<file path="src/rtl/io_dmem_ctrl.sv">
// io_dmem_ctrl
//
// Responder for the accelerator memory request protocol. It accepts read and
// write burst requests from an initiator and serves them against a
// single-port, word-addressed DMem with a one-cycle synchronous read. It
// returns read data beats in issue order and one status per write burst.
//
// Handshake semantics (all channels): a transfer ("fire") happens on a rising
// clock edge where valid and ready are both 1. A valid source keeps its
// payload stable until it fires. Ready may depend combinationally on valid.
//
// Optional build macro: IO_DMEM_CTRL_STATS_EN adds the beat counters
// stat_read_beats / stat_write_beats. With it undefined they are absent.
//
// Ports:
//   clk, rst_n                      clock, asynchronous active-low reset
//   req_read_addr/_valid/_ready     read burst start address (word address)
//   req_read_len                    read beats, 0 is treated as 1
//   req_write_addr/_valid/_ready    write burst start address (word address)
//   req_write_len                   write beats, 0 is treated as 1
//   req_write_data/_valid/_ready    write data beats
//   resp_read_data/_valid/_ready    read data beats, issue order
//   resp_write_status/_valid/_ready 1 = every beat in range, 0 = some beat dropped
//   dmem_addr, dmem_din, dmem_we    DMem port
//   dmem_dout                       DMem read data, one cycle after dmem_addr
//   stat_read_beats/_write_beats    beat counters (IO_DMEM_CTRL_STATS_EN only)
//   dbg_state                       current FSM state (0 IDLE, 1 READ, 2 WRITE, 3 WRITE_RESP)

module io_dmem_ctrl #(
    parameter int AWIDTH      = 32,
    parameter int DWIDTH      = 32,
    parameter int DMEM_AWIDTH = 14
) (
    input  logic                   clk,
    input  logic                   rst_n,

    input  logic [AWIDTH-1:0]      req_read_addr,
    input  logic                   req_read_addr_valid,
    output logic                   req_read_addr_ready,
    input  logic [31:0]            req_read_len,

    input  logic [AWIDTH-1:0]      req_write_addr,
    input  logic                   req_write_addr_valid,
    output logic                   req_write_addr_ready,
    input  logic [31:0]            req_write_len,

    input  logic [DWIDTH-1:0]      req_write_data,
    input  logic                   req_write_data_valid,
    output logic                   req_write_data_ready,

    output logic [DWIDTH-1:0]      resp_read_data,
    output logic                   resp_read_data_valid,
    input  logic                   resp_read_data_ready,

    output logic                   resp_write_status,
    output logic                   resp_write_status_valid,
    input  logic                   resp_write_status_ready,

    output logic [DMEM_AWIDTH-1:0] dmem_addr,
    output logic [DWIDTH-1:0]      dmem_din,
    output logic                   dmem_we,
    input  logic [DWIDTH-1:0]      dmem_dout,

`ifdef IO_DMEM_CTRL_STATS_EN
    output logic [31:0]            stat_read_beats,
    output logic [31:0]            stat_write_beats,
`endif
    output logic [1:0]             dbg_state
);

    typedef enum logic [1:0] {
        IDLE       = 2'd0,
        READ       = 2'd1,
        WRITE      = 2'd2,
        WRITE_RESP = 2'd3
    } state_t;

    state_t state_q, state_d;

    // Burst bookkeeping
    logic [AWIDTH-1:0] addr_q;
    logic [31:0]       beats_q;
    logic              err_q;
    logic              rr_last_read_q;   // 1 = last grant was a read

    // Read return path: one in-flight DMem read plus a 2-entry response FIFO
    logic              inflight_q;
    logic              inflight_oor_q;
    logic [DWIDTH-1:0] fifo_mem_q [2];
    logic              fifo_wr_ptr_q;
    logic              fifo_rd_ptr_q;
    logic [1:0]        fifo_cnt_q;

    logic              grant_read;
    logic              grant_write;
    logic              read_addr_fire;
    logic              write_addr_fire;
    logic              data_fire;
    logic              status_fire;
    logic              issue;
    logic              credit_ok;
    logic [2:0]        occupancy;
    logic              addr_oor;
    logic              last_beat;
    logic              enq;
    logic              deq;
    logic [DWIDTH-1:0] enq_data;

    // Any set bit above the DMem index range means the word is not backed by DMem.
    assign addr_oor  = |addr_q[AWIDTH-1:DMEM_AWIDTH];
    assign last_beat = (beats_q == 32'd1);

    // Round-robin: read wins a tie unless the previous grant was a read.
    assign grant_read  = req_read_addr_valid & (~req_write_addr_valid | ~rr_last_read_q);
    assign grant_write = req_write_addr_valid & ~grant_read;

    // Credit counts buffered beats plus the read already on its way from DMem,
    // so an issued read always has a FIFO slot by the time its data arrives.
    assign occupancy = {1'b0, fifo_cnt_q} + {2'b00, inflight_q};
    assign credit_ok = (occupancy < 3'd2);
    assign issue     = (state_q == READ) & credit_ok;

    assign read_addr_fire  = req_read_addr_valid  & req_read_addr_ready;
    assign write_addr_fire = req_write_addr_valid & req_write_addr_ready;
    assign data_fire       = req_write_data_valid & req_write_data_ready;
    assign status_fire     = resp_write_status_valid & resp_write_status_ready;

    assign enq      = inflight_q;
    assign enq_data = inflight_oor_q ? '0 : dmem_dout;
    assign deq      = resp_read_data_valid & resp_read_data_ready;

    assign dbg_state = state_q;

    // ------------------------------------------------------------------
    // FSM: state register
    // ------------------------------------------------------------------
    always_ff @(posedge clk or negedge rst_n) begin
        if (!rst_n) begin
            state_q <= IDLE;
        end else begin
            state_q <= state_d;
        end
    end

    // ------------------------------------------------------------------
    // FSM: next state
    // ------------------------------------------------------------------
    always_comb begin
        state_d = state_q;
        case (state_q)
            IDLE: begin
                if (read_addr_fire) begin
                    state_d = READ;
                end else if (write_addr_fire) begin
                    state_d = WRITE;
                end
            end
            READ: begin
                if (issue && last_beat) begin
                    state_d = IDLE;
                end
            end
            WRITE: begin
                if (data_fire && last_beat) begin
                    state_d = WRITE_RESP;
                end
            end
            WRITE_RESP: begin
                if (status_fire) begin
                    state_d = IDLE;
                end
            end
            default: state_d = IDLE;
        endcase
    end

    // ------------------------------------------------------------------
    // FSM: outputs
    // ------------------------------------------------------------------
    always_comb begin
        req_read_addr_ready     = 1'b0;
        req_write_addr_ready    = 1'b0;
        req_write_data_ready    = 1'b0;
        resp_write_status_valid = 1'b0;
        resp_write_status       = 1'b0;
        dmem_addr               = '0;
        dmem_din                = '0;
        dmem_we                 = 1'b0;
        case (state_q)
            IDLE: begin
                req_read_addr_ready  = grant_read;
                req_write_addr_ready = grant_write;
            end
            READ: begin
                if (issue) begin
                    dmem_addr = addr_q[DMEM_AWIDTH-1:0];
                end
            end
            WRITE: begin
                req_write_data_ready = 1'b1;
                if (req_write_data_valid) begin
                    dmem_addr = addr_q[DMEM_AWIDTH-1:0];
                    dmem_din  = req_write_data;
                    dmem_we   = ~addr_oor;
                end
            end
            WRITE_RESP: begin
                resp_write_status_valid = 1'b1;
                resp_write_status       = ~err_q;
            end
            default: ;
        endcase
    end

    // ------------------------------------------------------------------
    // Burst address / length / error tracking and arbitration history
    // ------------------------------------------------------------------
    always_ff @(posedge clk or negedge rst_n) begin
        if (!rst_n) begin
            addr_q         <= '0;
            beats_q        <= '0;
            err_q          <= 1'b0;
            rr_last_read_q <= 1'b0;
        end else if (read_addr_fire) begin
            addr_q         <= req_read_addr;
            beats_q        <= (req_read_len == 32'd0) ? 32'd1 : req_read_len;
            err_q          <= 1'b0;
            rr_last_read_q <= 1'b1;
        end else if (write_addr_fire) begin
            addr_q         <= req_write_addr;
            beats_q        <= (req_write_len == 32'd0) ? 32'd1 : req_write_len;
            err_q          <= 1'b0;
            rr_last_read_q <= 1'b0;
        end else if (issue || data_fire) begin
            addr_q  <= addr_q + AWIDTH'(1);
            beats_q <= beats_q - 32'd1;
            if (data_fire && addr_oor) begin
                err_q <= 1'b1;
            end
        end
    end

    // ------------------------------------------------------------------
    // Read return path
    // ------------------------------------------------------------------
    always_ff @(posedge clk or negedge rst_n) begin
        if (!rst_n) begin
            inflight_q     <= 1'b0;
            inflight_oor_q <= 1'b0;
        end else begin
            inflight_q     <= issue;
            inflight_oor_q <= issue & addr_oor;
        end
    end

    always_ff @(posedge clk or negedge rst_n) begin
        if (!rst_n) begin
            for (int i = 0; i < 2; i++) begin
                fifo_mem_q[i] <= '0;
            end
            fifo_wr_ptr_q <= 1'b0;
            fifo_rd_ptr_q <= 1'b0;
            fifo_cnt_q    <= 2'd0;
        end else begin
            if (enq) begin
                fifo_mem_q[fifo_wr_ptr_q] <= enq_data;
                fifo_wr_ptr_q             <= ~fifo_wr_ptr_q;
            end
            if (deq) begin
                fifo_rd_ptr_q <= ~fifo_rd_ptr_q;
            end
            case ({enq, deq})
                2'b10:   fifo_cnt_q <= fifo_cnt_q + 2'd1;
                2'b01:   fifo_cnt_q <= fifo_cnt_q - 2'd1;
                default: fifo_cnt_q <= fifo_cnt_q;
            endcase
        end
    end

    assign resp_read_data       = fifo_mem_q[fifo_rd_ptr_q];
    assign resp_read_data_valid = (fifo_cnt_q != 2'd0);

`ifdef IO_DMEM_CTRL_STATS_EN
    // ------------------------------------------------------------------
    // Beat counters, free-running with natural wrap
    // ------------------------------------------------------------------
    always_ff @(posedge clk or negedge rst_n) begin
        if (!rst_n) begin
            stat_read_beats  <= 32'd0;
            stat_write_beats <= 32'd0;
        end else begin
            if (issue) begin
                stat_read_beats <= stat_read_beats + 32'd1;
            end
            if (data_fire) begin
                stat_write_beats <= stat_write_beats + 32'd1;
            end
        end
    end
`endif

endmodule

</file>
<file path="config.mk">
export PLATFORM = asap7
export DESIGN_NAME = io_dmem_ctrl
export DESIGN_NICKNAME = d
export VERILOG_FILES = /design/src/rtl/io_dmem_ctrl.sv
export SDC_FILE = /design/constraint.sdc
export NUM_CORES = 1
export LEC_CHECK = 0
export BUFFER_PORTS_ARGS = -buffer_cell BUFx4_ASAP7_75t_R
export CORE_MARGIN = 1
export CORE_UTILIZATION = 31
export CORNER = TC
export DETAILED_ROUTE_END_ITERATION = 7
export MAX_ROUTING_LAYER = M5
export PLACE_DENSITY_LB_ADDON = 0.05
export SKIP_CTS_REPAIR_TIMING = 1
export SYNTH_ARGS = -nofsm -noshare
export SYNTH_HDL_FRONTEND = slang
export SYNTH_SLANG_ARGS = --single-unit
</file>
<file path="constraint.sdc">
# times in ps, capacitances in fF
create_clock -name clk -period 770 [get_ports clk]
set_clock_uncertainty 15 [all_clocks]
set_input_delay 38.5 -clock clk [delete_from_list [all_inputs] [get_ports clk]]
set_output_delay 38.5 -clock clk [all_outputs]
set_load 5 [all_outputs]
</file>
Word-level counts from Yosys, hierarchy flattened
Index checks and enable logic that the tools add are counted.
{"block": "totals", "ff_bits": 138, "input_bits": 199, "output_inout_bits": 87, "elab_cells": 106}
{"block": "classes", "add_sub_neg": 5, "n_lt_le_gt_ge": 4, "eq_ne": 10, "muxes": 40, "n_bitwise": 19, "n_reduce_logical": 16}
{"operator": "32-bit two-way mux", "count": 15}
{"operator": "64-bit bitwise mux", "count": 1}
{"operator": "32-bit zero test", "count": 2}
{"operator": "32-bit by 1-bit adder with 32-bit output, second input constant", "count": 1}
{"operator": "32-bit demux with 1-bit select", "count": 1}
{"operator": "32-bit by 1-bit equality test with 1-bit output, second input constant", "count": 1}
{"operator": "32-bit by 1-bit subtractor with 32-bit output, second input constant", "count": 1}
{"operator": "14-bit two-way mux", "count": 2}
{"operator": "14-bit one-hot mux with 2 select lines", "count": 1}
{"operator": "18-bit OR reduction", "count": 1}
{"operator": "1-bit two-way mux", "count": 13}
{"operator": "2-bit two-way mux", "count": 5}
{"operator": "1-bit AND", "count": 9}
{"operator": "2-bit one-hot mux with 4 select lines", "count": 1}
{"operator": "1-bit inverter", "count": 7}
{"operator": "2-bit equality test, second input constant", "count": 3}
{"operator": "2-bit nonzero test", "count": 3}
{"operator": "3-bit nonzero test", "count": 2}
{"operator": "2-bit by 1-bit equality test with 1-bit output, second input constant", "count": 2}
{"operator": "2-bit >= comparator, second input constant", "count": 2}
{"operator": "1-bit logical AND", "count": 4}
{"operator": "2-bit != test, second input constant", "count": 2}
{"operator": "1-bit inverter with 2-bit output", "count": 2}
{"operator": "2-bit one-hot mux with 2 select lines", "count": 1}
{"operator": "other kinds (12)", "count": 12}

Logic depth before layout (Yosys ltp)
Gate-level depths: netlist of run 1.
{"block": "depth", "depth_word": 10, "mapped_depth": 9, "ltp_nobuf": 6}

Worst setup path before layout of run 1
Ideal clock, no wire load.
{"block": "synth_timing", "kind": "flip-flop to flip-flop", "startpoint": "reg addr_q[6]", "endpoint": "reg addr_q[24]", "setup_ps": 8.7, "arrival_time_ps": 306.6, "t_required_ps": 746.3, "path_slack_ps": 439.7, "path_stages_with_launch": 8, "path_cell_list": "DFFASRHQNx1 > OR5x1 > BUFx6f > OR3x1 > BUFx6f > OR4x1 > OA211x2 > OA222x2"}
{"block": "synth_between", "elab_chain_len": 4}
{"element": "start: declaration", "line": "81", "rtl": "logic [AWIDTH-1:0] addr_q;"}
{"element": "start signal: assignment", "line": "225", "rtl": "addr_q <= req_read_addr;"}
{"element": "start signal: assignment", "line": "230", "rtl": "addr_q <= req_write_addr;"}
{"element": "start signal: assignment", "line": "235", "rtl": "addr_q <= addr_q + AWIDTH'(1);"}
{"element": "32-bit by 1-bit adder with 32-bit output", "line": "235"}
{"element": "32-bit two-way mux", "line": "234", "rtl": "end else if (issue || data_fire) begin"}
{"element": "32-bit two-way mux", "line": "229", "rtl": "end else if (write_addr_fire) begin"}
{"element": "32-bit two-way mux", "line": "224", "rtl": "end else if (read_addr_fire) begin"}
Every way passes these cells. The select of a mux whose other input is x is not followed.
A chain may end at the register's enable or synchronous reset.

Worst setup path in the final report of run 1
{"block": "layout_timing", "startpoint": "reg state_q[1], in the netlist dbg_state[1]", "endpoint": "reg addr_q[18]"}
{"block": "layout_between", "elab_chain_len": 5, "word_cells_on_any_way": 14, "cone_classes": "eq/ne: 2; mux: 5; bitwise: 4; reduce/logical: 3"}
{"element": "start: declaration", "line": "78", "rtl": "state_t state_q, state_d;"}
{"element": "start signal: assignment", "line": "141", "rtl": "state_q <= state_d;"}
{"element": "2-bit equality test or 2-bit zero test (tied branches)", "line": "189", "rtl": "case (state_q)"}
{"element": "1-bit two-way mux", "line": "189"}
{"element": "1-bit AND, on equally long branches", "line": "125, 124"}
{"element": "1-bit logical OR or 32-bit two-way mux (tied branches)", "line": "234, 229"}
{"element": "3-bit nonzero test (no source line) or 32-bit two-way mux (tied branches)"}
Several ways; a longest one is shown, not always the timed one.

==> reports/metrics.cfg, run 1 <==
[run_status]
outcome=completed

[synthesis]
synthTopCellsByArea=DFFASRHQNx1, AO21x1, OA21x2, AND3x1, AND2x2
ys.warnings.count=1
yosysSeqAreaShare_pct=36.5
ys.flop_type=DFFASRHQNx1
synthDistinctLibCells=41
synth_top_area_cell=DFFASRHQNx1
synthArstFlopShare_pct=100
syn_area_per_cell_um2=0.128
syn_inst=1116
netlist_area_um2=143
synth_top_area_share_pct=36.5
ys_ff_latch=138

[timing]
drv_slew=0
fin_hold_ws_ps=1.87
timing.fmax_mhz=2050
fin_tns_setup_ps=0
fin_crit_ps=488
hold_viol=0
setup_viol=0
worstMarginPinSlew_ps=250
max_slew_margin_pct=21.8
rsz0062_at_grt=no
fin_crit_sh_pct=63.3
setup_ws_ps=282

[critical_path]
timing.rr.start=dbg_state[1]
path_buf_inv=1
startpoint_type=flop
reg2reg_slack_ps=282
cp-end-kind=flop
cp.required_ps=813
cp-startpoint=dbg_state[1]
critPathArrivalTime_ps=531
worstPathCellList=AND2x2 -> OAI21x1 -> AND3x1 -> AO221x1 -> OA21x2 -> BUFx2
slowest_stage=AND3x1
critPathTopFamily=simple AND/OR/NAND/NOR gates
cp_max_fo=25
slowest_delay_ps=144
critical_path_class=reg2reg

[placement]
io_buffers=285
dp_hpwl_um=3200
post-place-cells=1615
pre_cts_ws_ps=307
place.gp.congestion=0.608
place_area_um2=177

[finish]
area_growth_pct=35.9
layout.cells.non_filler=1800
num-fill-cells=2483
final_layout_size_suffix_gt1_share_pct=44.4
post-route-util_pct=42.6
diodes=0
most-common-layout-cells=BUFx4, BUFx2, DFFASRHQNx1, TIEHIx1, INVx1
finish.instance_area_um2=195
layout_commonest_cell=BUFx4
final_net_count=1829

[power]
ir_drop_uv=3160
p_per_area_nw_per_um2=8950
p_clk_share_pct=15.3
finalPower_mw=1.74
p_seq_share_pct=26.4
switchingPower_mw=0.721
p_comb_share_pct=58.3
cell_internal_pwr_mw=1.02
switching_share_pct=41.3
leakagePower_nw=154

[global_routing]
grt_use_m2_pct=22.9
gr-total-overflow=0
grtUsagem4_pct=3.12
grt_start_max_net_pins=88
grt_pass1_vias=11225
grt_usage_pct=12.5
busiest_layer=M2
grt_pass1_wl_um=6630
gr-usage-m3_pct=18.0

[route]
via_per_inst=7.26
drtIter0Drc=264
wire_per_inst_um=2.56
ant_nets=0
first_pass_iters=4
wirelength_um=4610
drc=0
vias=13075

[min_path]
hp-class=in2reg
hold_start=req_read_addr[29]

[die]
num_rows=79
die_area_um2=552
die_w_um=23.5
die_h_um=23.5
pin_count=286
core-area_um2=457
initial_core_util_pct=31.3

[clock_tree]
clockBufferDepth=2
cts_tree=built
insertion_delay_ps=81
h-tree-depth=4
cts-root-buf=BUFx8
path_clk_slew_ps=13
clock-sinks=138
numCtsBuffers=17

[flow_run]
maxCapViolations=0

## path summary, 6_finish.rpt
kind                         endpoint  cells past startpoint
setup / recovery           addr_q[18]                      6
hold / removal             addr_q[29]                      4
setup reg to reg           addr_q[18]                      6
hold reg to reg            beats_q[1]                      1
max in group asynchronous  beats_q[7]                      6
min in group asynchronous  addr_q[11]                      5
## state kept, by name, indices dropped and copies added (netlist names)
register	flops
rr_last_read_q	1
fifo_mem_q	64
err_q	1
fifo_rd_ptr_q	1
fifo_cnt_q	2
inflight_oor_q	1
enq	1
fifo_wr_ptr_q	1
dbg_state	2
addr_q	32
beats_q	32
## power groups by stage
stage	Clock, mW	Sequential [mW]	Combinational, mW
global placement	0	0.463	0.967
CTS	0.271	0.460	0.972
global route	0.277	0.469	1.07
detailed placement	0	0.463	0.970
floorplan	0	0.426	0.802
finish	0.266	0.460	1.02
## worst register-to-register path, stage by stage (launching register included)
cell	delay, ps
DFFASRHQNx1	96
AND2x2	56
OAI21x1	56
AND3x1	148
AO221x1	56
OA21x2	22
BUFx2	17
## metal layers
| layer | wire (µm) | share of wire, % | vias to the layer above |
|---|---|---|---|
| M6 | 0 | 0 | 0 |
| M4 | 341 | 7.4 | 201 |
| M2 | 1940 | 42 | 7284 |
| M5 | 208 | 4.5 | 0 |
| M3 | 2120 | 46 | 737 |
| M1 | - | - | 4853 |
| M7 | 0 | 0 | - |
## logic make-up (layout without fill, tap and decap cells)
group           after synthesis  count (layout)  synth area share (%)
other cells                   1             138                0.0305
flops                       138             138                  36.5
xor+xnor                     18              18                  2.01
compound gates              345             345                  26.7
simple gates                391             391                  25.8
buf+inv                     223             612                  8.94
## Yosys cell counts, types with 3 or more instances
cell and number:
XNOR2x2 13, AOI21x1 19, AO221x1 11, OAI21x1 26, DFFASRHQNx1 138, NAND3x1 6
XOR2x2 5, OAI22x1 11, NOR2x1 28, OR3x1 31, AND5x1 15, OA222x2 6
AO32x1 22, OR2x2 17, OR5x1 11, AO31x2 3, AO21x1 110, BUFx3 8
OA211x2 30, NOR3x1 8, BUFx2 76, INVx1 131, OA21x2 83, AND4x1 27
AND3x1 87, OA22x2 7, OR4x1 32, AOI22x1 9, BUFx4f 3, AND2x2 77
NAND2x1 51, AOI211x1 3
## layout make-up
| cell class | instances | area (µm²) | share of cell area, % |
|---|---|---|---|
| Timing Repair Buffer | 447 | 41.1 | 21.1 |
| Multi-Input combinational cell | 754 | 78.1 | 40.1 |
| Clock inverter | 6 | 0.467 | 0.240 |
| Clock buffer | 25 | 6.15 | 3.16 |
| Tie cell | 138 | 6.04 | 3.10 |
| Sequential cell | 138 | 52.3 | 26.9 |
| Inverter | 134 | 5.95 | 3.05 |
| Tap cell | 158 | 4.61 | 2.37 |
(Power assumes the default switching activity.)
==> run 2: changes to the inputs <==
==> constraint.sdc (replaced) <==
# times in ps, capacitances in fF
create_clock -name clk -period 405 [get_ports clk]
set_clock_uncertainty 15 [all_clocks]
set_input_delay 20.25 -clock clk [delete_from_list [all_inputs] [get_ports clk]]
set_output_delay 20.25 -clock clk [all_outputs]
set_load 5 [all_outputs]
==> run 2 against run 1 <==
Against the previous run: worst setup slack got worse by 270 ps; global-route usage grew 0.22 points; worst hold slack better by 0.58 ps; core utilization increased by 3.6 points; combinational power grew 110%; first-iteration DRC count decreased by 20%; non-clock buffer count is 203 higher; wire length is 3.1% higher.
==> reports/metrics.cfg, run 2 (synthesized netlist as in run 1, its figures left out) <==
[critical_path]
crit_cells=5  ; -1
worstPathCellList=NAND2x1 -> OR3x1 -> INVx3 -> BUFx6f -> BUFx4
slowest_delay_ps=86  ; -58 ps
cp_max_fo=21  ; -16%
cp.required_ps=370  ; -443 ps
path_buf_inv=3  ; +2
reg2reg_depth=6  ; unchanged
critPathArrivalTime_ps=357  ; -174 ps
critPathTopFamily=buffers and inverters
startpoint_type=flop
critical_path_class=reg2out
slowest_stage=DFFASRHQNx1
cp-end-kind=output port

[global_routing]
grt_pass1_wl_um=6750  ; +1.9%
gr-total-overflow=0  ; unchanged
grt_pass1_vias=11493  ; +2.4%
grt_start_max_net_pins=65  ; -26%
grt_usage_pct=12.7  ; +0.22 points

[min_path]
hold_depth=5  ; +1
hp-class=in2reg

[timing]
worstMarginPinSlew_ps=214  ; -36.3 ps
setup_viol=0  ; unchanged
hold_viol=0  ; unchanged
fin_crit_ps=392
max_slew_margin_pct=33.1  ; +11 points
fin_crit_sh_pct=96.8
drv_slew=0  ; unchanged
timing.fmax_mhz=2550

[finish]
finish.instance_area_um2=211  ; +8.4%
diodes=0  ; unchanged
layout.cells.non_filler=2004  ; +11%
reg_top3=fifo_mem_q (64), addr_q (32), beats_q (32)
final_layout_size_suffix_gt1_share_pct=50.7  ; +6.3 points
largest_reg_flops=64  ; unchanged
layout_commonest_cell=BUFx2
top_register=fifo_mem_q
area_growth_pct=47.3
most-common-layout-cells=BUFx2, BUFx4, DFFASRHQNx1, TIEHIx1, INVx1
final_net_count=2032  ; +11%
num-fill-cells=2503  ; +0.81%

[power]
leakagePower_nw=174  ; +13%
p_per_area_nw_per_um2=16700  ; +86%
ir_drop_uv=7730  ; +150%
switching_share_pct=40.7  ; -0.65 points
cell_internal_pwr_mw=2.09  ; +100%
p_seq_share_pct=24.0  ; -2.4 points
p_clk_share_pct=15.2  ; about the same
switchingPower_mw=1.43  ; +99%
p_comb_share_pct=60.8  ; +2.5 points

[route]
first_pass_iters=4  ; unchanged
ant_nets=0  ; unchanged
via_per_inst=6.96  ; -4.2%
drtIter0Drc=212  ; -20%
vias=13950  ; +6.7%
drc=0  ; unchanged
wire_per_inst_um=2.37  ; -7.4%
wirelength_um=4750  ; +3.1%

[clock_tree]
cts_tree=built
clockBufferDepth=2  ; unchanged
cts-root-buf=BUFx8
path_clk_slew_ps=12  ; about the same
h-tree-depth=4  ; unchanged
clock-sinks=138  ; unchanged
insertion_delay_ps=82  ; about the same
numCtsBuffers=17  ; unchanged

[die]
pin_count=286  ; unchanged
initial_core_util_pct=31.3  ; unchanged
die_w_um=23.5  ; unchanged
core-area_um2=457  ; unchanged
num_rows=79  ; unchanged
die_h_um=23.5  ; unchanged
die_area_um2=552  ; unchanged

[placement]
io_buffers=285  ; unchanged
dp_hpwl_um=3300  ; +3.2%
place_area_um2=180  ; +1.5%
post-place-cells=1641  ; +1.6%
place.gp.congestion=0.608  ; about the same

[flow_run]
maxCapViolations=0  ; unchanged

[run_status]
outcome=completed

[run 2: cell types whose count changed in the layout (fill, tap and decap cells not counted), sizes merged]
cell / delta
BUF: +202
INV: +2
[run 2: power groups by stage]
stage	Sequential (mW)	Combinational (mW)	Clock, mW
floorplan	0.810	1.52	0
global placement	0.852	1.91	0
detailed placement	0.850	1.91	0
CTS	0.844	1.92	0.544
global route	0.858	2.23	0.558
finish	0.844	2.14	0.536
[run 2: worst paths after layout]
| path | start | to | slack, ps |
|---|---|---|---|
| worst min register to register | beats_q[1] | beats_q[1] | 54 |
| worst min-delay path | req_write_data_valid | dbg_state[0] | 2 |
| worst max-delay path | dbg_state[0] | req_write_addr_ready | 13 |
| min in group asynchronous | rst_n | beats_q[3] | 12 |
| worst max register to register | dbg_state[0] | addr_q[15] | 15 |
| max in group asynchronous | rst_n | fifo_mem_q[17] | 275 |
[run 2: per-stage QoR]
step	hold slack, ps	setup WS [ps]	power [mW]	util [%]	TNS (ps)
5_1_grt	0.0270	-0.741	3.65	46.2	-0.741
6_report	2.45	13.1	3.52	46.2	0
3_5_place_dp	34.4	36.1	2.76	39.3	0
3_3_place_gp	34.2	40.4	2.76	39.3	0
2_1_floorplan	-15.9	74.7	2.33	-	0
4_1_cts	-55.2	-23.4	3.31	40.8	-388
[run 2: final cells by class]
class,instances,area [µm²],share of cell area [%]
Clock buffer,24,6.42,3.04
Clock inverter,8,0.685,0.325
Inverter,134,5.96,2.82
Multi-Input combinational cell,754,78.3,37.1
Sequential cell,138,52.3,24.8
Tap cell,158,4.61,2.18
Tie cell,138,6.04,2.86
Timing Repair Buffer,650,56.8,26.9
[run 2: per-layer routing]
metal | part of all wire [%] | vias up | wire [µm] | GRT usage, %
M2 | 40 | 7665 | 1920 | 23.4
M6 | 0 | 0 | 0 | -
M7 | 0 | - | 0 | -
M4 | 8.7 | 191 | 412 | 3.23
M1 | - | 5260 | - | -
M3 | 46 | 834 | 2210 | 18.3
M5 | 4.4 | 0 | 210 | 3.15
[run 2: tightest hold or removal path, cell delays in order]
cell and delay, ps:
BUFx4 23, AND2x2 19, AND5x1 24, NOR3x1 12, OAI21x1 10
==> run 3: changes to the inputs <==
--- a/config.mk
+++ b/config.mk
@@ -11,7 +11,7 @@
 export CORNER = TC
 export DETAILED_ROUTE_END_ITERATION = 7
 export MAX_ROUTING_LAYER = M5
-export PLACE_DENSITY_LB_ADDON = 0.05
+export PLACE_DENSITY = 0.64
 export SKIP_CTS_REPAIR_TIMING = 1
 export SYNTH_ARGS = -nofsm -noshare
 export SYNTH_HDL_FRONTEND = slang
==> run 3 against run 2 <==
Against the previous run: the flow now finishes with violations (hold timing); via count up 2.1%; sequential power hardly changed; core utilization barely moved; final area barely moved; worst setup slack lost 4.4 ps; worst hold slack got worse by 15 ps; clock power up 4.3%; global-route usage down 0.51 points; clock-buffer cell count grew 2; sequential cell count did not move; wire length decreased by 3.6%; combinational power about the same; largest cell class unchanged; largest power group unchanged.
==> reports/metrics.cfg, run 3 (synthesized netlist as in run 1, its figures left out) <==
[timing]
hold_viol=20  ; +20
fin_tns_setup_ps=0  ; unchanged
timing.fmax_mhz=2520  ; -1.1%
rsz0062_at_grt=no
fin_hold_ws_ps=-12.2  ; -14.7 ps
max_slew_margin_pct=39.5  ; +6.4 points
fin_crit_ps=396  ; +4.43 ps
drv_slew=0  ; unchanged
worstMarginPinSlew_ps=194  ; -20.5 ps
fin_crit_sh_pct=97.9  ; +1.1 points
setup_viol=0  ; unchanged

[power]
p_seq_share_pct=24.0  ; about the same
switchingPower_mw=1.43  ; -0.18%
cell_internal_pwr_mw=2.10  ; +0.60%
leakagePower_nw=174  ; +0.27%
switching_share_pct=40.5  ; -0.19 points
p_comb_share_pct=60.2  ; -0.6 points
p_clk_share_pct=15.8  ; +0.6 points
p_per_area_nw_per_um2=16700  ; +0.18%
ir_drop_uv=7040  ; -8.9%

[global_routing]
grt_start_max_net_pins=68  ; +4.6%
grt_pass1_wl_um=6510  ; -3.6%
grt_pass1_vias=11592  ; +0.86%
gr-total-overflow=0  ; unchanged
grt_usage_pct=12.2  ; -0.51 points

[critical_path]
cp-startpoint=addr_q[1]
cp-end-kind=flop
cp_max_fo=13  ; -38%
slowest_delay_ps=79  ; -8 ps
startpoint_type=flop
timing.rr.start=addr_q[1]
reg2reg_slack_ps=9  ; -7 ps
critical_path_class=reg2reg
critPathArrivalTime_ps=454  ; +97 ps
worstPathCellList=OR3x1 -> OR3x1 -> OR3x1 -> OA211x2 -> OA222x2 -> BUFx2
slowest_stage=OR3x1
cp.required_ps=462  ; +93 ps
path_common_cell=OR3x1

[finish]
layout_commonest_cell=BUFx2
final_layout_size_suffix_gt1_share_pct=50.6  ; about the same
diodes=0  ; unchanged
most-common-layout-cells=BUFx2, BUFx4, DFFASRHQNx1, TIEHIx1, INVx1
reg_top3=fifo_mem_q (64), addr_q (32), beats_q (32)
final_net_count=2033  ; +0.049%
area_growth_pct=47.4  ; about the same
top_register=fifo_mem_q
largest_reg_flops=64  ; unchanged

[placement]
dp_hpwl_um=3130  ; -5.2%
place.gp.congestion=0.611  ; +0.46%
io_buffers=285  ; unchanged

[run_status]
outcome=finished with violations
violations=hold timing

[clock_tree]
clock-sinks=138  ; unchanged
numCtsBuffers=17  ; unchanged
clockBufferDepth=2  ; unchanged
cts_tree=built
path_clk_slew_ps=12  ; about the same
h-tree-depth=4  ; unchanged
cts-root-buf=BUFx8
insertion_delay_ps=82  ; about the same

[die]
die_w_um=23.5  ; unchanged
die_h_um=23.5  ; unchanged
initial_core_util_pct=31.3  ; unchanged
die_area_um2=552  ; unchanged
core-area_um2=457  ; unchanged
num_rows=79  ; unchanged
pin_count=286  ; unchanged

[min_path]
hold_start=req_read_len[16]
hp-class=in2reg

[flow_run]
maxCapViolations=0  ; unchanged

[route]
first_pass_iters=4  ; unchanged
via_per_inst=7.10  ; +2.1%
drtIter0Drc=334  ; +58%
wirelength_um=4580  ; -3.6%
drc=0  ; unchanged
vias=14245  ; +2.1%
wire_per_inst_um=2.28  ; -3.6%
ant_nets=0  ; unchanged

## run 3: cell types whose count changed in the layout (fill, tap and decap cells not counted), moves of 2 or more
| cell | before | now |
|---|---|---|
| INVx3 | 5 | 2 |
| INVx5 | 3 | 1 |
| BUFx6f | 8 | 6 |
| INVx4 | 2 | 4 |
| BUFx2 | 328 | 336 |
| BUFx3 | 30 | 24 |
| BUFx10 | 3 | 6 |
## run 3: cell type report
class,count,area (µm²)
tie,138,6.04
multi-input combinational,754,78.3
fill,2178,246
clock inverter,6,0.554
sequential,138,52.3
timing repair buffer,651,56.7
tap,158,4.61
inverter,134,5.96
clock buffer,26,6.85
## run 3: per-layer routing
metal / part of all wire [%] / up-vias / wire [µm] / track usage, %
M3: 47 / 1185 / 2150 / 17.3
M5: 3.7 / 0 / 168 / 2.62
M1: - / 5262 / - / -
M4: 13 / 192 / 593 / 4.44
M2: 37 / 7606 / 1670 / 21.9
M6: 0 / 0 / 0 / -
M7: 0 / - / 0 / -
## run 3: final timing paths
path,endpoint,cells after the start
max in group asynchronous,fifo_mem_q[16],6
min in group asynchronous,fifo_wr_ptr_q,5
worst max register to register,addr_q[27],6
worst min-delay path,beats_q[16],5
worst max-delay path,addr_q[27],6
worst min register to register,beats_q[1],1
## run 3: metrics by stage
step / std cells / util (%) / power (mW) / cell area, µm² / setup WS [ps]
6_report: 2005 / 46.2 / 3.53 / 211 / 8.65
5_1_grt: 2005 / 46.2 / 3.65 / 211 / 6.73
4_1_cts: 1665 / 40.7 / 3.30 / 186 / -18.9
3_5_place_dp: 1633 / 39.1 / 2.73 / 179 / 39.0
3_3_place_gp: 1633 / 39.1 / 2.72 / 179 / 45.6
2_1_floorplan: 1253 / - / 2.33 / 149 / 74.7
## run 3: power groups by stage
stage | logic (mW) | clock network (mW) | registers (mW)
floorplan | 1.52 | 0 | 0.810
global placement | 1.87 | 0 | 0.854
detailed placement | 1.88 | 0 | 0.856
CTS | 1.88 | 0.565 | 0.850
global route | 2.21 | 0.580 | 0.860
finish | 2.13 | 0.559 | 0.847
## run 3: worst max-delay path, delay by kind of cell, from the launching register on
family,cells,cell delay [ps]
compound gates,2,69
simple gates,3,201
buf+inv,1,20
flops,1,78
